The PDK used here is ASAP7 with modified .lib files: the timing, capacitance and power values were changed, while the .lef, .gds and wire RC files are unchanged. All results below are for the modified .lib, and differ from what the original PDK gives.

==> config.mk <==
export PLATFORM = asap7
export DESIGN_NAME = cpu_control_fsm
export DESIGN_NICKNAME = d
export VERILOG_FILES = /design/src/rtl/cpu_control_fsm_pkg.sv /design/src/rtl/cpu_control_fsm_decoder.sv /design/src/rtl/cpu_control_fsm.sv
export SDC_FILE = /design/constraint.sdc
export NUM_CORES = 1
export LEC_CHECK = 0
export BC_NLDM_LIB_FILES = /design/modified/asap7sc7p5t_AO_RVT_FF_nldm_211120.lib /design/modified/asap7sc7p5t_INVBUF_RVT_FF_nldm_220122.lib /design/modified/asap7sc7p5t_OA_RVT_FF_nldm_211120.lib /design/modified/asap7sc7p5t_SIMPLE_RVT_FF_nldm_211120.lib /design/modified/asap7sc7p5t_SEQ_RVT_FF_nldm_220123.lib
export BUFFER_PORTS_ARGS = -buffer_cell BUFx2_ASAP7_75t_R
export CORE_ASPECT_RATIO = 2
export CORE_MARGIN = 0.75
export CORE_UTILIZATION = 40
export CORNER = BC
export DETAILED_ROUTE_END_ITERATION = 12
export HOLD_SLACK_MARGIN = 6.0
export PLACE_DENSITY = 0.65
export SLEW_MARGIN = 20
export SYNTH_ARGS = -nofsm -noshare
export SYNTH_HDL_FRONTEND = slang
export SYNTH_SLANG_ARGS = --single-unit
==> constraint.sdc <==
# times in ps, capacitances in fF
create_clock -name clk -period 180 [get_ports clk]
set_input_delay 18 -clock clk [delete_from_list [all_inputs] [get_ports clk]]
set_output_delay 18 -clock clk [all_outputs]
set_load 1 [all_outputs]
==> src/rtl/cpu_control_fsm_pkg.sv <==
// Shared definitions for the simple_cpu control unit: opcodes, ALU ops,
// register-file write sources, FSM states and the decoded-instruction bundle.
package cpu_control_fsm_pkg;

  // Instruction opcodes (ir[7:4]); 9..E are undefined and run as NOP.
  localparam logic [3:0] OP_NOP = 4'h0;
  localparam logic [3:0] OP_ADD = 4'h1;
  localparam logic [3:0] OP_SUB = 4'h2;
  localparam logic [3:0] OP_AND = 4'h3;
  localparam logic [3:0] OP_OR  = 4'h4;
  localparam logic [3:0] OP_MOV = 4'h5;
  localparam logic [3:0] OP_LDI = 4'h6;
  localparam logic [3:0] OP_JMP = 4'h7;
  localparam logic [3:0] OP_JZ  = 4'h8;
  localparam logic [3:0] OP_HLT = 4'hF;

  typedef enum logic [2:0] {
    ALU_ADD  = 3'd0,
    ALU_SUB  = 3'd1,
    ALU_AND  = 3'd2,
    ALU_OR   = 3'd3,
    ALU_PASS = 3'd7
  } alu_op_e;

  typedef enum logic [1:0] {
    WSEL_ALU = 2'd0,
    WSEL_IMM = 2'd1,
    WSEL_B   = 2'd2
  } wsel_e;

  typedef enum logic [2:0] {
    S_FETCH,
    S_DECODE,
    S_IMM,
    S_EXEC,
    S_WB,
    S_HALT
  } state_e;

  // Instruction class flags produced by the decoder.
  typedef struct packed {
    logic    is_alu;
    logic    is_mov;
    logic    needs_imm;
    logic    is_ldi;
    logic    is_jmp;
    logic    is_jz;
    logic    is_hlt;
    logic    illegal;
    alu_op_e alu_op;
  } decode_t;

endpackage

==> src/rtl/cpu_control_fsm_decoder.sv <==
// Combinational opcode decoder: classifies the latched opcode for the FSM.
module cpu_control_fsm_decoder
  import cpu_control_fsm_pkg::*;
(
  input  logic [3:0] opcode,
  output decode_t    dec
);

  // Map each opcode to its class flags and ALU operation.
  always_comb begin
    // NOTE: every combinational output gets a default first so no path can infer a latch.
    dec        = '0;
    dec.alu_op = ALU_ADD;
    case (opcode)
      OP_NOP: ;
      OP_ADD: begin dec.is_alu = 1'b1; dec.alu_op = ALU_ADD; end
      OP_SUB: begin dec.is_alu = 1'b1; dec.alu_op = ALU_SUB; end
      OP_AND: begin dec.is_alu = 1'b1; dec.alu_op = ALU_AND; end
      OP_OR:  begin dec.is_alu = 1'b1; dec.alu_op = ALU_OR;  end
      OP_MOV: begin dec.is_mov = 1'b1; dec.alu_op = ALU_PASS; end
      OP_LDI: begin dec.needs_imm = 1'b1; dec.is_ldi = 1'b1; end
      OP_JMP: begin dec.needs_imm = 1'b1; dec.is_jmp = 1'b1; end
      OP_JZ:  begin dec.needs_imm = 1'b1; dec.is_jz  = 1'b1; end
      OP_HLT: dec.is_hlt = 1'b1;
      default: dec.illegal = 1'b1;
    endcase
  end

endmodule

==> src/rtl/cpu_control_fsm.sv <==
// Multi-cycle control unit for simple_cpu: fetches 1- or 2-byte instructions,
// holds IR/IMM and sequences PC, register file, ALU and zero flag.
module cpu_control_fsm
  import cpu_control_fsm_pkg::*;
#(
  parameter int PC_W   = 4,
  parameter int DATA_W = 8,
  parameter int RA_W   = 2
) (
  input  logic              clk,
  input  logic              reset,
  input  logic              run_en,
  input  logic [DATA_W-1:0] instr,
  input  logic              zero_flag,
  output logic              pc_inc,
  output logic              pc_load,
  output logic [PC_W-1:0]   pc_load_val,
  output logic [RA_W-1:0]   rf_raddr_a,
  output logic [RA_W-1:0]   rf_raddr_b,
  output logic              rf_we,
  output logic [RA_W-1:0]   rf_waddr,
  output logic [1:0]        rf_wsel,
  output logic [DATA_W-1:0] imm,
  output logic [2:0]        alu_op,
  output logic              flag_we,
  output logic              illegal,
  output logic              halted
);

  state_e            state, state_nxt;
  logic [DATA_W-1:0] ir;
  logic              ir_load, imm_load;
  decode_t           dec;

  cpu_control_fsm_decoder u_decoder (
    .opcode (ir[DATA_W-1 -: 4]),
    .dec    (dec)
  );

  // Register fields come straight from IR, so they stay stable EXEC through WB.
  assign rf_raddr_a  = ir[3:2];
  assign rf_raddr_b  = ir[1:0];
  assign rf_waddr    = ir[3:2];
  assign pc_load_val = imm[PC_W-1:0];

  // State register; reset abandons any instruction in flight.
  always_ff @(posedge clk or posedge reset) begin
    // NOTE: sequential state uses non-blocking assignments so all flops update together.
    if (reset) state <= S_FETCH;
    else       state <= state_nxt;
  end

  // Instruction and immediate registers.
  always_ff @(posedge clk or posedge reset) begin
    // NOTE: IR/IMM are plain registers (not a memory array), so they take the reset and read back 0.
    if (reset) begin
      ir  <= '0;
      imm <= '0;
    end else begin
      if (ir_load)  ir  <= instr;
      if (imm_load) imm <= instr;
    end
  end

  // Next-state and strobe decode from state + IR.
  always_comb begin
    state_nxt = state;
    ir_load   = 1'b0;
    imm_load  = 1'b0;
    pc_inc    = 1'b0;
    pc_load   = 1'b0;
    rf_we     = 1'b0;
    rf_wsel   = WSEL_ALU;
    alu_op    = ALU_ADD;
    flag_we   = 1'b0;
    illegal   = 1'b0;
    halted    = 1'b0;
    case (state)
      S_FETCH: begin
        // Gate with reset so no PC step is requested while reset is held.
        if (run_en && !reset) begin
          ir_load   = 1'b1;
          pc_inc    = 1'b1;
          state_nxt = S_DECODE;
        end
      end
      S_DECODE: begin
        illegal = dec.illegal;
        if (dec.is_hlt)                  state_nxt = S_HALT;
        else if (dec.needs_imm)          state_nxt = S_IMM;
        else if (dec.is_alu || dec.is_mov) state_nxt = S_EXEC;
        else                             state_nxt = S_FETCH;
      end
      S_IMM: begin
        imm_load  = 1'b1;
        pc_inc    = 1'b1;
        state_nxt = dec.is_ldi ? S_WB : S_EXEC;
      end
      S_EXEC: begin
        if (dec.is_alu || dec.is_mov) begin
          alu_op    = dec.alu_op;
          state_nxt = S_WB;
        end else begin
          pc_load   = dec.is_jmp || (dec.is_jz && zero_flag);
          state_nxt = S_FETCH;
        end
      end
      S_WB: begin
        rf_we = 1'b1;
        if (dec.is_alu || dec.is_mov) alu_op = dec.alu_op;
        flag_we = dec.is_alu;
        if (dec.is_ldi)      rf_wsel = WSEL_IMM;
        else if (dec.is_mov) rf_wsel = WSEL_B;
        else                 rf_wsel = WSEL_ALU;
        state_nxt = S_FETCH;
      end
      S_HALT: halted = 1'b1;
      default: state_nxt = S_FETCH;
    endcase
  end

endmodule
==> asap7_excerpts/config.mk <==
# Some lines of asap7/config.mk
# The design's config.mk overrides what is set with ?=.
export DONT_USE_CELLS          = *x1p*_ASAP7* *xp*_ASAP7*
export DONT_USE_CELLS          += SDF* ICG*
export IO_PLACER_H             ?= M4
export IO_PLACER_V             ?= M5
export PLACE_DENSITY ?= 0.60
export MIN_ROUTING_LAYER       ?= M2
export MIN_CLK_ROUTING_LAYER   ?= M4
export MAX_ROUTING_LAYER       ?= M7
==> asap7_excerpts/tech.lef <==
# Some lines of asap7/lef/asap7_tech_1x_201209.lef
LAYER M2
  TYPE ROUTING ;
  DIRECTION HORIZONTAL ;
  WIDTH 0.018 ;
  PITCH 0.045 0.036 ;
END M2
LAYER M3
  TYPE ROUTING ;
  DIRECTION VERTICAL ;
  PITCH 0.036 ;
  WIDTH 0.018 ;
END M3
LAYER M4
  TYPE ROUTING ;
  DIRECTION HORIZONTAL ;
  PITCH 0.048 ;
  WIDTH 0.024 ;
END M4
LAYER M5
  TYPE ROUTING ;
  DIRECTION VERTICAL ;
  PITCH 0.048 ;
  WIDTH 0.024 ;
END M5
LAYER M6
  TYPE ROUTING ;
  DIRECTION HORIZONTAL ;
  PITCH 0.064 ;
  WIDTH 0.032 ;
END M6
LAYER M7
  TYPE ROUTING ;
  DIRECTION VERTICAL ;
  PITCH 0.064 ;
  WIDTH 0.032 ;
  TYPE ROUTING ;
  DIRECTION VERTICAL ;
END M7
# Some lines of asap7/lef/asap7sc7p5t_28_R_1x_220121a.lef
SITE asap7sc7p5t
  CLASS CORE ;
  SIZE 0.054 BY 0.270 ;
END asap7sc7p5t
==> asap7_excerpts/setRC.tcl <==
# Some lines of asap7/setRC.tcl
# kohm/um and fF/um, for estimates until the routed wires are extracted.
set_layer_rc -layer M2 -resistance 4.62311E-02 -capacitance 1.84542E-01
set_layer_rc -layer M3 -resistance 3.63251E-02 -capacitance 1.53955E-01
set_layer_rc -layer M4 -resistance 2.03083E-02 -capacitance 1.89434E-01
set_layer_rc -layer M5 -resistance 1.93005E-02 -capacitance 1.71593E-01
set_layer_rc -layer M6 -resistance 1.18619E-02 -capacitance 1.76146E-01
set_layer_rc -layer M7 -resistance 1.25311E-02 -capacitance 1.47030E-01
set_wire_rc -signal -resistance 3.23151E-02 -capacitance 1.73323E-01
set_wire_rc -clock -resistance 5.13971E-02 -capacitance 1.44549E-01
==> asap7_excerpts/modified/cells.lib <==
/* Modified .lib (not the original ASAP7 values) */
/* Excerpt of the modified library that the flow read. It holds, for a selection of cell families,
   the type with the most total area after synthesis (run 1). It also covers part of the worst setup
   path after synthesis (run 1). Delay tables are given for some arcs of that path, cut to the rows
   and columns near its slews and loads. Of an arc's conditions, only those that set its delay on
   the path are kept. Further tables are examples, with their first few index points only. All files
   have the units and conditions of the first. Other cells, attributes and tables are omitted. */
/* /design/modified/asap7sc7p5t_AO_RVT_FF_nldm_211120.lib (modified) */
library (asap7sc7p5t_AO_RVT_FF_nldm_211120) {
  delay_model : table_lookup;
  capacitive_load_unit (1,ff);
  leakage_power_unit : "1pW";
  time_unit : "1ps";
  voltage_unit : "1V";
  nom_voltage : 0.77;
  lu_table_template (delay_template_7x7_x1) {
    variable_1 : input_net_transition;
    variable_2 : total_output_net_capacitance;
  }
  cell (AO21x1_ASAP7_75t_R) {
    area : 0.08748;
    leakage_power () {
      value : 53.3098;
    }
    pin (Y) {
      direction : output;
      function : "(A1 * A2) + (B)";
      timing () {
        related_pin : "A1";
        timing_sense : positive_unate;
        timing_type : combinational;
        cell_rise (delay_template_7x7_x1) {
          index_1 ("5, 10");
          index_2 ("0.72, 1.44, 2.88");
          values ( \
            "10.2136, 12.0977, 15.4726", \
            "10.9408, 12.8281, 16.1984" \
          );
        }
      }
    }
    pin (A1) {
      direction : input;
      capacitance : 0.483606;
    }
    pin (A2) {
      direction : input;
      capacitance : 0.494655;
    }
    pin (B) {
      direction : input;
      capacitance : 0.494881;
    }
  }
}
/* /design/modified/asap7sc7p5t_INVBUF_RVT_FF_nldm_220122.lib (modified) */
library (asap7sc7p5t_INVBUF_RVT_FF_nldm_211120) {
  lu_table_template (delay_template_7x7_x1) {
    variable_1 : input_net_transition;
    variable_2 : total_output_net_capacitance;
  }
  power_lut_template (power_template_7x7_x1) {
    variable_1 : input_transition_time;
    variable_2 : total_output_net_capacitance;
  }
  cell (BUFx2_ASAP7_75t_R) {
    area : 0.0729;
    leakage_power () {
      value : 79.1505;
    }
    pin (Y) {
      direction : output;
      function : "A";
      internal_power () {
        related_pin : "A";
        rise_power (power_template_7x7_x1) {
          index_1 ("5, 10");
          index_2 ("1.44, 2.88");
          values ( \
            "0.184752, 0.193183", \
            "0.179222, 0.186563" \
          );
        }
      }
    }
    pin (A) {
      direction : input;
      capacitance : 0.605894;
    }
  }
  cell (BUFx6f_ASAP7_75t_R) {
    area : 0.1458;
    pin (Y) {
      direction : output;
      function : "A";
      timing () {
        related_pin : "A";
        timing_sense : positive_unate;
        timing_type : combinational;
        cell_fall (delay_template_7x7_x1) {
          index_1 ("10, 20");
          index_2 ("5.76, 11.52");
          values ( \
            "11.0882, 13.1313", \
            "13.3827, 15.3883" \
          );
        }
      }
    }
    pin (A) {
      direction : input;
      capacitance : 1.39982;
    }
  }
  cell (INVx1_ASAP7_75t_R) {
    area : 0.04374;
    leakage_power () {
      value : 28.0499;
    }
    pin (Y) {
      direction : output;
      function : "!A";
      timing () {
        related_pin : "A";
        timing_sense : negative_unate;
        timing_type : combinational;
        cell_rise (delay_template_7x7_x1) {
          index_1 ("5, 10");
          index_2 ("0.72, 1.44");
          values ( \
            "3.86104, 5.32916", \
            "4.9598, 6.57931" \
          );
        }
      }
    }
    pin (A) {
      direction : input;
      capacitance : 0.724739;
    }
  }
}
/* /design/modified/asap7sc7p5t_OA_RVT_FF_nldm_211120.lib (modified) */
library (asap7sc7p5t_OA_RVT_FF_nldm_211120) {
  lu_table_template (delay_template_7x7_x1) {
    variable_1 : input_net_transition;
    variable_2 : total_output_net_capacitance;
  }
  power_lut_template (power_template_7x7_x1) {
    variable_1 : input_transition_time;
    variable_2 : total_output_net_capacitance;
  }
  cell (OA211x2_ASAP7_75t_R) {
    area : 0.11664;
    pin (Y) {
      direction : output;
      function : "(A1 * B * C) + (A2 * B * C)";
      timing () {
        related_pin : "B";
        timing_sense : positive_unate;
        timing_type : combinational;
        when : "(A1 * A2 * C)";
        cell_fall (delay_template_7x7_x1) {
          index_1 ("10, 20");
          index_2 ("1.44, 2.88");
          values ( \
            "29.8699, 33.0331", \
            "33.3104, 36.4781" \
          );
        }
      }
    }
    pin (A1) {
      direction : input;
      capacitance : 0.492461;
    }
    pin (A2) {
      direction : input;
      capacitance : 0.519081;
    }
    pin (B) {
      direction : input;
      capacitance : 0.397685;
    }
    pin (C) {
      direction : input;
      capacitance : 0.407008;
    }
  }
  cell (OA21x2_ASAP7_75t_R) {
    area : 0.10206;
    leakage_power () {
      value : 80.5072;
    }
    pin (Y) {
      direction : output;
      function : "(A1 * B) + (A2 * B)";
      internal_power () {
        related_pin : "B";
        when : "(!A1 * A2)";
        rise_power (power_template_7x7_x1) {
          index_1 ("5, 10, 20");
          index_2 ("1.44, 2.88, 5.76");
          values ( \
            "0.229944, 0.240585, 0.252443", \
            "0.223696, 0.233631, 0.246119", \
            "0.218659, 0.225768, 0.230148" \
          );
        }
      }
    }
    pin (A1) {
      direction : input;
      capacitance : 0.562705;
    }
    pin (A2) {
      direction : input;
      capacitance : 0.590126;
    }
    pin (B) {
      direction : input;
      capacitance : 0.579052;
    }
  }
}
/* /design/modified/asap7sc7p5t_SIMPLE_RVT_FF_nldm_211120.lib (modified) */
library (asap7sc7p5t_SIMPLE_RVT_FF_nldm_250407) {
  lu_table_template (delay_template_7x7) {
    variable_1 : input_net_transition;
    variable_2 : total_output_net_capacitance;
  }
  cell (AND3x1_ASAP7_75t_R) {
    area : 0.08748;
    cell_leakage_power : 47.7169;
    leakage_power () {
      value : 47.7169;
    }
    pin (Y) {
      direction : output;
      function : "(A * B * C)";
      timing () {
        related_pin : "A";
        timing_sense : positive_unate;
        timing_type : combinational;
        cell_rise (delay_template_7x7) {
          index_1 ("5, 10");
          index_2 ("0.72, 1.44, 2.88");
          values ( \
            "11.8655, 13.7939, 17.0868", \
            "12.8114, 14.7291, 18.0169" \
          );
        }
      }
    }
    pin (A) {
      direction : input;
      capacitance : 0.529191;
    }
    pin (B) {
      direction : input;
      capacitance : 0.496082;
    }
    pin (C) {
      direction : input;
      capacitance : 0.522788;
    }
  }
  cell (NAND2x1_ASAP7_75t_R) {
    area : 0.08748;
    cell_leakage_power : 69.3717;
    leakage_power () {
      value : 69.3717;
    }
    pin (Y) {
      direction : output;
      function : "(!A) + (!B)";
    }
    pin (A) {
      direction : input;
      capacitance : 0.917133;
    }
    pin (B) {
      direction : input;
      capacitance : 0.918467;
    }
  }
  cell (NAND3x1_ASAP7_75t_R) {
    area : 0.16038;
    pin (Y) {
      direction : output;
      function : "(!A) + (!B) + (!C)";
      timing () {
        related_pin : "B";
        timing_sense : negative_unate;
        timing_type : combinational;
        cell_rise (delay_template_7x7) {
          index_1 ("5, 10, 20");
          index_2 ("0.72, 1.44");
          values ( \
            "5.57827, 6.79806", \
            "6.50772, 7.73736", \
            "8.3595, 9.72276" \
          );
        }
      }
    }
    pin (A) {
      direction : input;
      capacitance : 1.20758;
    }
    pin (B) {
      direction : input;
      capacitance : 1.17467;
    }
    pin (C) {
      direction : input;
      capacitance : 1.1334;
    }
  }
  cell (NOR2x1_ASAP7_75t_R) {
    area : 0.08748;
    cell_leakage_power : 27.5237;
    leakage_power () {
      value : 27.5237;
    }
    pin (Y) {
      direction : output;
      function : "(!A * !B)";
      timing () {
        related_pin : "A";
        timing_sense : negative_unate;
        timing_type : combinational;
        cell_rise (delay_template_7x7) {
          index_1 ("5, 10, 20");
          index_2 ("0.72, 1.44");
          values ( \
            "4.66781, 5.96741", \
            "5.50625, 6.84733", \
            "6.58643, 8.18536" \
          );
        }
      }
    }
    pin (A) {
      direction : input;
      capacitance : 0.936918;
    }
    pin (B) {
      direction : input;
      capacitance : 0.949603;
    }
  }
  cell (OR2x2_ASAP7_75t_R) {
    area : 0.08748;
    cell_leakage_power : 96.1191;
    leakage_power () {
      value : 96.1191;
    }
    pin (Y) {
      direction : output;
      function : "(A) + (B)";
    }
    pin (A) {
      direction : input;
      capacitance : 0.539672;
    }
    pin (B) {
      direction : input;
      capacitance : 0.537719;
    }
  }
  cell (OR5x1_ASAP7_75t_R) {
    area : 0.11664;
    pin (Y) {
      direction : output;
      function : "(A) + (B) + (C) + (D) + (E)";
      timing () {
        related_pin : "E";
        timing_sense : positive_unate;
        timing_type : combinational;
        cell_fall (delay_template_7x7) {
          index_1 ("5, 10");
          index_2 ("0.72, 1.44");
          values ( \
            "29.6178, 32.6024", \
            "30.4033, 33.3804" \
          );
        }
      }
    }
    pin (A) {
      direction : input;
      capacitance : 0.5333;
    }
    pin (B) {
      direction : input;
      capacitance : 0.491129;
    }
    pin (C) {
      direction : input;
      capacitance : 0.489246;
    }
    pin (D) {
      direction : input;
      capacitance : 0.489627;
    }
    pin (E) {
      direction : input;
      capacitance : 0.52795;
    }
  }
  cell (TIEHIx1_ASAP7_75t_R) {
    area : 0.04374;
    cell_leakage_power : 0.614041;
    leakage_power () {
      value : 0.614041;
    }
    pin (H) {
      direction : output;
      function : "1";
    }
  }
}
/* /design/modified/asap7sc7p5t_SEQ_RVT_FF_nldm_220123.lib (modified) */
library (asap7sc7p5t_SEQ_RVT_FF_nldm_220123) {
  lu_table_template (delay_template_7x7) {
    variable_1 : input_net_transition;
    variable_2 : total_output_net_capacitance;
  }
  power_lut_template (passive_power_template_7x1) {
    variable_1 : input_transition_time;
  }
  cell (DFFASRHQNx1_ASAP7_75t_R) {
    area : 0.37908;
    leakage_power () {
      value : 156.35;
    }
    pin (QN) {
      direction : output;
      function : "IQN";
      timing () {
        related_pin : "CLK";
        timing_sense : non_unate;
        timing_type : rising_edge;
        cell_fall (delay_template_7x7) {
          index_1 ("5, 10");
          index_2 ("0.72, 1.44");
          values ( \
            "21.183, 23.4556", \
            "22.0717, 24.3472" \
          );
        }
      }
    }
    pin (CLK) {
      direction : input;
      capacitance : 0.39749;
      internal_power () {
        when : "(!D * !RESETN * !SETN * !QN)";
        rise_power (passive_power_template_7x1) {
          index_1 ("5, 10");
          values ( \
            "0.250875, 0.247245" \
          );
        }
      }
    }
    pin (D) {
      direction : input;
      capacitance : 0.492509;
    }
    pin (RESETN) {
      direction : input;
      capacitance : 0.634298;
    }
    pin (SETN) {
      direction : input;
      capacitance : 0.919923;
    }
    ff (IQN,IQNN) {
      clear : "!SETN";
      clocked_on : "CLK";
      next_state : "!D";
      preset : "!RESETN";
    }
  }
}
The following results are with the modified .lib, not the original.
Cells and area after synthesis (run 1), for the excerpt's cell types
- instances and area (cell type ; number ; area (µm²)):
    DFFASRHQNx1 ; 19 ; 7.203
    OA21x2 ; 19 ; 1.939
    BUFx2 ; 16 ; 1.166
    NAND2x1 ; 12 ; 1.050
    INVx1 ; 21 ; 0.919
    AND3x1 ; 10 ; 0.875
    OR2x2 ; 10 ; 0.875
    OA211x2 ; 6 ; 0.700
    NOR2x1 ; 4 ; 0.350
    OR5x1 ; 2 ; 0.233
    AO21x1 ; 2 ; 0.175
    NAND3x1 ; 1 ; 0.160
    BUFx6f ; 1 ; 0.146
    TIEHIx1 ; 1 ; 0.044
    other types (8) ; 13 ; 1.400
    total ; 137 ; 17.234

Slew, load and delay along the worst setup path after synthesis (run 1)
OpenSTA, ideal clock, no wires.
- path type: register -> register
- clock arrival at the launching flip-flop: 0.0 ps
- arcs (cell type ; timing arc ; edges ; slew at the input (ps) ; output load (fF) ; arc delay (ps) ; arrival at the output (ps)):
    DFFASRHQNx1 ; CLK -> QN ; rise -> fall ; 0.0 ; 1.40 ; 22.4 ; 22.4
    BUFx6f ; A -> Y ; fall -> fall ; 10.9 ; 7.09 ; 11.8 ; 34.2
    OR4x1 ; C -> Y ; fall -> fall ; 7.0 ; 1.28 ; 25.9 ; 60.1
    OA211x2 ; B -> Y ; fall -> fall ; 12.1 ; 0.53 ; 28.6 ; 88.7
    OR5x1 ; E -> Y ; fall -> fall ; 9.8 ; 1.14 ; 32.1 ; 120.8
    NAND3x1 ; B -> Y ; fall -> rise ; 12.8 ; 0.49 ; 6.6 ; 127.5
- arrival time: 127.5 ps
- required time: 171.4 ps
- slack: 44.0 ps

The following results are with the modified .lib, not the original.
==> results by group, run 1 <==
Power
  – VDD IR max: 0.008949 V
  – NetSw: 339.0 µW
  – PwrDens: around 38000 nW/µm²
  – Leakage: 0.009321 µW
  – Combinational group share of total power: between 60% and 70%
  – Clk network pwr share: 7.9%
  – Sequential share of power: 32.2%
  – Net Sw Frac: 40.44%
  – P_int: 499.3 µW

Critical path
  – R2R depth: 4
  – R2R Path End: state[0]
  – WP data required: 162 ps
  – Worst r2r src: ir[5]
  – Worst path slowest cell: DFFASRHQNx1
  – Element type at the critical path end: output port
  – WS Path Type: register to output port
  – Worst setup path end: alu_op[1]
  – Worst-path cell chain: INVx1, AND3x1, OR2x2, OA211x2, BUFx2
  – WP data arrival: 133 ps
  – Crit path from: state[0]
  – Startpoint types: register
  – R2r setup slk: 35 ps
  – Max incr delay on CP: ~31 ps
  – Crit-path max FO: 5

Clocking
  – CTS clk-pin slew, worst paths: 16 ps
  – # Post-CTS Setup Buffers: 0
  – # H-tree levels: 1
  – Worst skew pair latency: 23 ps
  – Post-CTS Resized: 0
  – Root buf cell: BUFx2
  – Total CTS buffers: 3
  – Clock Sinks: 19
  – CTS tree: built
  – CTS Hold Bufs: 0
  – Clock Tree Buf Depth: 2

Layout
  – Final core occ: between 50% and 60%
  – FF+latch area: 7.203 µm²
  – Final #Nets: 198
  – Antenna diodes: 0
  – Design area: 22.16 µm²
  – Synthesis-to-finish area growth: 28.59%
  – Area of the multi-input gates: 7.757 µm²
  – Share of cells above drive strength 1: 47.03%
  – Fillcell total: roughly 260
  – Finished Layout Cells: about 250

STA
  – # setup viols final: 0
  – Fin crit period: 150.5 ps
  – RSZ-0062 raised after global routing: no
  – Least-Margin Pin Slew: slightly above 70 ps
  – Final Hold Vio Count: 0
  – Highest clock rate: 6642 MHz
  – TNS Setup: 0 ps
  – Final Skew: ~0.82 ps
  – Rel. slew slack: 77.49%
  – Worst hold slack: roughly 12 ps
  – Final Cycle Share: 83.64%
  – Slew Limit Fails: 0

Route
  – Pre-antenna DRT Iters: 3
  – Final wirelength: 315 µm
  – Vias/cell: 5.103
  – DRT antenna net count: 0
  – Average wire per standard cell: 1.245 µm
  – Residual DRC: 0
  – Via count: 1291
  – Starting DRT DRC Count: 47

Placed design
  – Placed cell count: 249
  – Cell Area, Placed: 21.87 µm²
  – Gpl congestion: 0.5312
  – Dpl hpwl: approximately 250 µm
  – Port buffer count: 40

Synthesis
  – Post-synth top area share: between 40% and 50%
  – #FFs+latches synth: 19
  – Post-Syn Instances: around 140
  – Yosys cell types: 22
  – Cell taking the most area after synthesis: DFFASRHQNx1
  – Synth warn: 1
  – Synthesized area: around 17 µm²
  – Sequential share of the synthesized area: 41.79%
  – Most common cell in the netlist: INVx1
  – Synth Flop Type: DFFASRHQNx1
  – Post-synth ARST share: 100.0%
  – Commonest cells in the netlist: INVx1 (21), DFFASRHQNx1 (19), OA21x2 (19), BUFx2 (16), NAND2x1 (12)
  – Syn avg cell area: 0.1258 µm²
  – Synth top area cells: DFFASRHQNx1 (42%), OA21x2 (11%), BUFx2 (6.8%)

Die
  – Die area: 66.21 µm²
  – Core area: 42.14 µm²
  – Die height: 10.78 µm
  – I/O pins: 41
  – Die width: 6.141 µm
  – Initial core utilization: 40.90%
  – # rows: 34

Min path
  – Worst hold path class: input pin to register

Flow run
  – Max Cap Viol: 0

Global routing
  – Overall Global Routing Usage: 6.321%
  – Number of global-route vias before repair: 1242
  – First-pass GRT wire length: 531 µm
  – Largest net degree at the start of global routing: 20
  – GR Overflow Total: 0

Status
  – Outcome: complete, no violations
how the worst min path moves through the flow:
| stage | startpoint | end | slack, ps | cells after the start |
|---|---|---|---|---|
| detailed placement | ir[2] | ir[2] | 32 | 2 |
| floorplan | reset | imm[0] | 27 | 1 |
| global placement | ir[2] | ir[2] | 32 | 2 |
| finish | instr[1] | ir[1] | 12 | 2 |
| global route | instr[1] | ir[1] | 10 | 2 |
| CTS | instr[1] | ir[1] | 11 | 2 |
kinds of logic (layout without fill, tap and decap cells):
group	count (synthesis)	count (layout)	synth area share, %
other cells	1	19	0.2538
flops	19	19	41.79
compound gates	31	31	19.37
simple gates	48	48	25.63
buf+inv	38	68	12.94
critical path: cells and delay by family, from the launching register on:
kind | cells | cell delay, ps
AO/OA/AOI/OAI | 1 | 27
flip-flops | 1 | 31
buffers and inverters | 2 | 23
AND/OR/NAND/NOR | 2 | 27
power groups by stage:
| stage | clock network (µW) | logic [µW] | registers (µW) |
|---|---|---|---|
| after CTS | 68.1 | 507 | 270 |
| after global routing | 72.5 | 535 | 276 |
| after floorplan | 0 | 437 | 259 |
| after global placement | 0 | 503 | 272 |
| after detailed placement | 0 | 504 | 273 |
| final | 65.9 | 503 | 270 |
routing by layer:
| metal | GRT usage [%] | routed length [µm] | vias up |
|---|---|---|---|
| M1 | - | - | 514 |
| M2 | 12.97 | 105 | 681 |
| M3 | 13.08 | 164 | 73 |
| M4 | 2.097 | 28 | 23 |
| M5 | 2.633 | 16 | 0 |
| M6 | 0 | 0 | 0 |
| M7 | 0 | 0 | - |
layout by cell type (no fill, tap or decap):
cell / instances
BUFx2: 44
INVx1: 21
OA21x2: 19
DFFASRHQNx1: 19
TIEHIx1: 19
NAND2x1: 12
AND3x1: 10
OR2x2: 10
OA211x2: 6
NOR2x1: 4
BUFx3: 3
OR3x1: 2
OR4x1: 2
OR5x1: 2
OA22x2: 2
AO21x1: 2
AND2x2: 2
AND4x1: 2
OR2x4: 1
OAI21x1: 1
NAND3x1: 1
AOI21x1: 1
state kept, by name, summed over array words and instances, names as in the netlist:
register  flops
imm           8
ir            8
state         3
area by class of cell:
type | instances | area share [%]
Tap cell | 68 | 8.947
Tie cell | 19 | 3.750
Multi-Input combinational cell | 79 | 35.00
Clock buffer | 4 | 1.316
Timing Repair Buffer | 43 | 14.34
Sequential cell | 19 | 32.50
Inverter | 21 | 4.145
through the flow:
step | setup slack (ps) | total power [µW]
floorplan | 43.96 | 696.0
CTS | 29.71 | 844.8
detailed placement | 36.39 | 777.5
global placement | 38.25 | 775.2
global route | 24.45 | 883.4
finish | 29.45 | 838.3
Note: power is estimated with default switching activity, not from simulation.
==> inputs of run 2 (changes only) <==
--- a/config.mk
+++ b/config.mk
@@ -13,7 +13,7 @@
 export CORNER = BC
 export DETAILED_ROUTE_END_ITERATION = 12
 export HOLD_SLACK_MARGIN = 6.0
-export PLACE_DENSITY = 0.65
+export PLACE_DENSITY = 0.68
 export SLEW_MARGIN = 20
 export SYNTH_ARGS = -nofsm -noshare
 export SYNTH_HDL_FRONTEND = slang
==> constraint.sdc (replaced) <==
# times in ps, capacitances in fF
create_clock -name clk -period 120 [get_ports clk]
set_input_delay 12 -clock clk [delete_from_list [all_inputs] [get_ports clk]]
set_output_delay 12 -clock clk [all_outputs]
set_load 1 [all_outputs]
The following results are with the modified .lib, not the original.
==> results by group, run 2 (synthesis results as in run 1) <==
STA
  – Final Hold Vio Count: 0 (unchanged)
  – Worst hold slack: 6.181 ps (-5.562 ps)
  – Final Cycle Share: 116.0%
  – Post-route setup slack: -19.21 ps (-48.66 ps)
  – Rel. slew slack: 77.87% (+0.38 points)
  – Final Skew: 1.215 ps (+0.3955 ps)
  – # setup viols final: 19 (+19)
  – Highest clock rate: 7184 MHz
  – RSZ-0062 raised after global routing: yes
  – Fin crit period: 139.2 ps
  – Least-Margin Pin Slew: 70.82 ps (-1.208 ps)
  – Slew Limit Fails: 0 (unchanged)

Die
  – Core area: 42.14 µm² (unchanged)
  – Initial core utilization: 40.90% (unchanged)
  – I/O pins: 41 (unchanged)
  – # rows: 34 (unchanged)
  – Die height: 10.78 µm (unchanged)
  – Die area: 66.21 µm² (unchanged)
  – Die width: 6.141 µm (unchanged)

Min path
  – Hold Path Depth: 2 (unchanged)
  – HP Start: instr[4]
  – Worst hold path class: input pin to register
  – Hold worst-path end: ir[4]

Placed design
  – DP Worst Slack: -7.088 ps (-43.48 ps)
  – Dpl hpwl: 259.3 µm (+5.2%)
  – Port buffer count: 40 (unchanged)
  – Gpl congestion: 0.4939 (-7.0%)
  – Cell Area, Placed: 22.66 µm² (+3.6%)

Clocking
  – Root buf cell: BUFx2
  – Clock Tree Buf Depth: 2 (unchanged)
  – Clock Sinks: 19 (unchanged)
  – CTS tree: built
  – Total CTS buffers: 3 (unchanged)
  – # H-tree levels: 1 (unchanged)
  – CTS clk-pin slew, worst paths: 15 ps (about the same)
  – Worst skew pair latency: 23 ps (about the same)

Status
  – Outcome: finished with violations
  – Failing checks: negative setup slack

Critical path
  – Crit-path max FO: 7 (+2)
  – Element type at the critical path end: output port
  – WS Path Type: register to output port
  – Worst r2r src: ir[6]
  – R2r setup slk: -8 ps (-43 ps)
  – R2R depth: 7 (+3)
  – Startpoint types: register
  – WP data arrival: 127 ps (-5 ps)
  – R2R Path End: state[0]
  – WP data required: 108 ps (-54 ps)

Layout
  – Share of cells above drive strength 1: 60.09% (+13 points)
  – Synthesis-to-finish area growth: 54.65%
  – Commonest cells after routing, fill and taps aside: BUFx2 (39), BUFx3 (27), OA21x2 (19), DFFASRHQNx1 (19), TIEHIx1 (19)
  – Commonest non-fill, non-tap cell in the layout: BUFx2
  – Largest regs: imm (8), ir (8), state (3)
  – Design area: 26.65 µm² (+20%)
  – Antenna diodes: 0 (unchanged)
  – Final #Nets: 231 (+17%)

Power
  – Leakage: 0.01351 µW (+45%)
  – PwrDens: 60310 nW/µm² (+59%)
  – VDD IR max: 0.01658 V (+85%)

Route
  – Vias/cell: 5.259 (+3.1%)
  – Starting DRT DRC Count: 22 (-53%)
  – DRT antenna net count: 0 (unchanged)
  – Via count: 1504 (+16%)
  – Residual DRC: 0 (unchanged)
  – Pre-antenna DRT Iters: 4 (+1)
  – Average wire per standard cell: 1.283 µm (+3.1%)
  – Final wirelength: 367 µm (+17%)

Global routing
  – GR Overflow Total: 0 (unchanged)
  – Number of global-route vias before repair: 1391 (+12%)
  – Largest net degree at the start of global routing: 20 (unchanged)
  – First-pass GRT wire length: 604 µm (+14%)
  – Overall Global Routing Usage: 7.238% (+0.92 points)

Flow run
  – Max Cap Viol: 0 (unchanged)
-- run 2: where the power goes --
part	switching, µW	internal, µW
Combinational	479	631
Sequential	79.1	310
Clock	64.9	44.4
Total	623	985
-- run 2: worst max path at each step --
stage | startpoint | end | slack (ps) | cells past startpoint
after floorplan | ir[5] | state[0] | -16 | 5
after global placement | ir[6] | state[0] | -6 | 4
after detailed placement | ir[6] | state[0] | -7 | 4
after CTS | ir[6] | illegal | -17 | 6
after global routing | ir[6] | illegal | -22 | 6
final | state[2] | alu_op[1] | -19 | 4
-- run 2: routing by layer --
| metal | wire length, µm | up-vias | global-route usage (%) |
|---|---|---|---|
| M1 | - | 580 | - |
| M2 | 125 | 814 | 14.96 |
| M3 | 198 | 88 | 15.67 |
| M4 | 30 | 22 | 1.894 |
| M5 | 12 | 0 | 2.436 |
| M6 | 0 | 0 | 0 |
| M7 | 0 | - | 0 |
-- run 2: what timing repair did --
| item | in CTS | in global routing |
|---|---|---|
| hold buffers | 2 | 3 |
| pin swaps | 11 | 5 |
| setup buffers | 15 | 4 |
| setup endpoints to repair | 18 | 14 |
| endpoints found under the hold margin | 2 | 3 |
| resized for setup | 33 | 10 |
-- run 2: layout make-up --
type	instances	area [µm²]
Multi-Input combinational cell	79	8.296
Timing Repair Buffer	76	6.998
Sequential cell	19	7.203
Tie cell	19	0.8311
Inverter	21	1.006
Tap cell	68	1.983
Fill cell	266	15.48
Clock buffer	4	0.3353
-- run 2: stage by stage --
step	util [%]	total power [µW]	setup TNS [ps]	instances
CTS	60.69	1529	-128.7	279
floorplan	-	1046	-15.57	155
detailed placement	53.77	1221	-33.77	258
finish	63.25	1607	-159.6	286
global placement	53.77	1212	-22.31	258
global route	63.25	1669	-208.2	286
-- run 2: critical path: stages (launching register included) --
cell	delay, ps
DFFASRHQNx1	35
AND3x1	13
OR2x2	17
OA211x2	28
BUFx3	10
==> inputs of run 3 (changes only) <==
--- a/config.mk
+++ b/config.mk
@@ -9,11 +9,11 @@
 export BUFFER_PORTS_ARGS = -buffer_cell BUFx2_ASAP7_75t_R
 export CORE_ASPECT_RATIO = 2
 export CORE_MARGIN = 0.75
-export CORE_UTILIZATION = 40
+export CORE_UTILIZATION = 47
 export CORNER = BC
 export DETAILED_ROUTE_END_ITERATION = 12
 export HOLD_SLACK_MARGIN = 6.0
-export PLACE_DENSITY = 0.68
+export PLACE_DENSITY = 0.77
 export SLEW_MARGIN = 20
 export SYNTH_ARGS = -nofsm -noshare
 export SYNTH_HDL_FRONTEND = slang
The following results are with the modified .lib, not the original.
==> results by group, run 3 (synthesis results as in run 1) <==
STA
  – TNS Setup: -197.4 ps (-37.82 ps)
  – Least-Margin Pin Slew: 71.31 ps (+0.4852 ps)
  – Fin crit period: 140.7 ps (+1.502 ps)
  – Worst hold slack: 6.807 ps (+0.6256 ps)
  – Post-route setup slack: -20.71 ps (-1.502 ps)
  – Highest clock rate: 7107 MHz (-1.1%)
  – Final Cycle Share: 117.3% (+1.3 points)
  – Slew Limit Fails: 0 (unchanged)
  – # setup viols final: 27 (+8)
  – Final Skew: 1.933 ps (+0.7175 ps)
  – Rel. slew slack: 77.72% (-0.15 points)
  – Final Hold Vio Count: 0 (unchanged)
  – RSZ-0062 raised after global routing: yes

Route
  – Pre-antenna DRT Iters: 2 (-2)
  – Residual DRC: 0 (unchanged)
  – Average wire per standard cell: 1.372 µm (+6.9%)
  – Via count: 1509 (+0.33%)
  – DRT antenna net count: 0 (unchanged)
  – Vias/cell: 5.240 (-0.36%)
  – Final wirelength: 395 µm (+7.6%)
  – Starting DRT DRC Count: 24 (+9.1%)

Placed design
  – Cell Area, Placed: 22.45 µm² (-0.90%)
  – Gpl congestion: 0.4983 (+0.89%)
  – Placed cell count: 251 (-2.7%)
  – Dpl hpwl: 270.7 µm (+4.4%)
  – Port buffer count: 40 (unchanged)

Power
  – VDD IR max: 0.01350 V (-19%)
  – PwrDens: 60380 nW/µm² (+0.11%)
  – Leakage: 0.01439 µW (+6.5%)

Die
  – Die width: 5.781 µm (-5.9%)
  – Core area: 35.71 µm² (-15%)
  – # rows: 31 (-8.8%)
  – Initial core utilization: 48.27% (+7.4 points)
  – I/O pins: 41 (unchanged)
  – Die area: 58.17 µm² (-12%)
  – Die height: 10.06 µm (-6.7%)

Critical path
  – R2R depth: 7 (unchanged)
  – Worst setup path end: alu_op[0]
  – WP data arrival: 129 ps (+2 ps)
  – WP data required: 108 ps (about the same)
  – Element type at the critical path end: output port
  – R2r setup slk: -12 ps (-3 ps)
  – Crit-path max FO: 4 (-3)
  – Worst r2r src: ir[6]
  – R2R Path End: state[0]
  – WS Path Type: register to output port
  – Startpoint types: register
  – Crit path from: state[1]

Clocking
  – Worst skew pair latency: 23 ps (about the same)
  – Total CTS buffers: 3 (unchanged)
  – Root buf cell: BUFx2
  – CTS tree: built
  – Clock Tree Buf Depth: 2 (unchanged)
  – # H-tree levels: 1 (unchanged)
  – CTS clk-pin slew, worst paths: 15 ps (about the same)
  – Clock Sinks: 19 (unchanged)

Layout
  – Commonest cells after routing, fill and taps aside: BUFx2 (41), BUFx3 (33), OA21x2 (19), DFFASRHQNx1 (19), TIEHIx1 (19)
  – Final #Nets: 239 (+3.5%)
  – Design area: 27.03 µm² (+1.4%)
  – Share of cells above drive strength 1: 59.73% (-0.36 points)
  – FF+latch area: 7.203 µm² (unchanged)
  – Fillcell total: 182 (-32%)
  – Commonest non-fill, non-tap cell in the layout: BUFx2
  – Largest regs: imm (8), ir (8), state (3)
  – Area of the multi-input gates: 8.063 µm² (-2.8%)
  – Antenna diodes: 0 (unchanged)
  – Synthesis-to-finish area growth: 56.85%
  – Finished Layout Cells: 288 (+0.70%)

Status
  – Failing checks: negative setup slack
  – Outcome: finished with violations

Global routing
  – Largest net degree at the start of global routing: 20 (unchanged)
  – First-pass GRT wire length: 603 µm (-0.17%)
  – GR Overflow Total: 0 (unchanged)
  – Number of global-route vias before repair: 1505 (+8.2%)
  – Overall Global Routing Usage: 8.046% (+0.81 points)

Flow run
  – Max Cap Viol: 0 (unchanged)

Min path
  – Hold Path Depth: 2 (unchanged)
  – Worst hold path class: input pin to register
[run 3: through the flow]
stage | utilization [%] | worst slack (ps) | total power [µW]
global route | 75.70 | -24.06 | 1694
global placement | 62.88 | -8.412 | 1209
floorplan | - | -15.57 | 1046
finish | 75.70 | -20.71 | 1632
CTS | 72.15 | -16.99 | 1556
detailed placement | 62.88 | -10.26 | 1223
[run 3: power breakdown]
group / internal [µW] / switching, µW
sequential: 310 / 70.7
clock: 36.7 / 61.5
combinational: 660 / 494
total: 1010 / 626
[run 3: repair_timing]
| item | in CTS | in global routing |
|---|---|---|
| setup buffers | 19 | 7 |
| setup endpoints to repair | 19 | 28 |
| gates resized for setup | 31 | 6 |
| hold buffers | 0 | 6 |
| hold endpoints to repair | 0 | 6 |
| gates cloned | 1 | 1 |
| pin swaps | 16 | 18 |
[run 3: per-layer routing]
metal	wire [µm]	part of all wire, %	track usage [%]
M2	120	30	14.20
M3	228	58	19.23
M4	32	8.1	1.881
M5	14	3.5	3.223
M6	0	0	0
M7	0	0	0
[run 3: final cells by class]
type                            count  area share [%]
Clock buffer                        4           1.079
Inverter                           21           3.776
Multi-Input combinational cell     79           29.83
Sequential cell                    19           26.65
Tap cell                           62           6.688
Tie cell                           19           3.074
Timing Repair Buffer               84           28.91
[run 3: worst max-delay path, cell delays in order, from the launching register on]
cell         delay [ps]
DFFASRHQNx1          30
INVx1                 8
AND3x1               11
OR2x2                17
OA211x2              30
BUFx3                10
[run 3: worst min-delay path by stage]
stage                     startpoint  slack (ps)  endpoint
final                       instr[7]           7     ir[7]
after global placement      instr[0]          31     ir[0]
after detailed placement    instr[1]          31     ir[1]
after global routing        instr[5]           6     ir[5]
after CTS                   instr[1]           6     ir[1]
after floorplan                reset          21    imm[0]
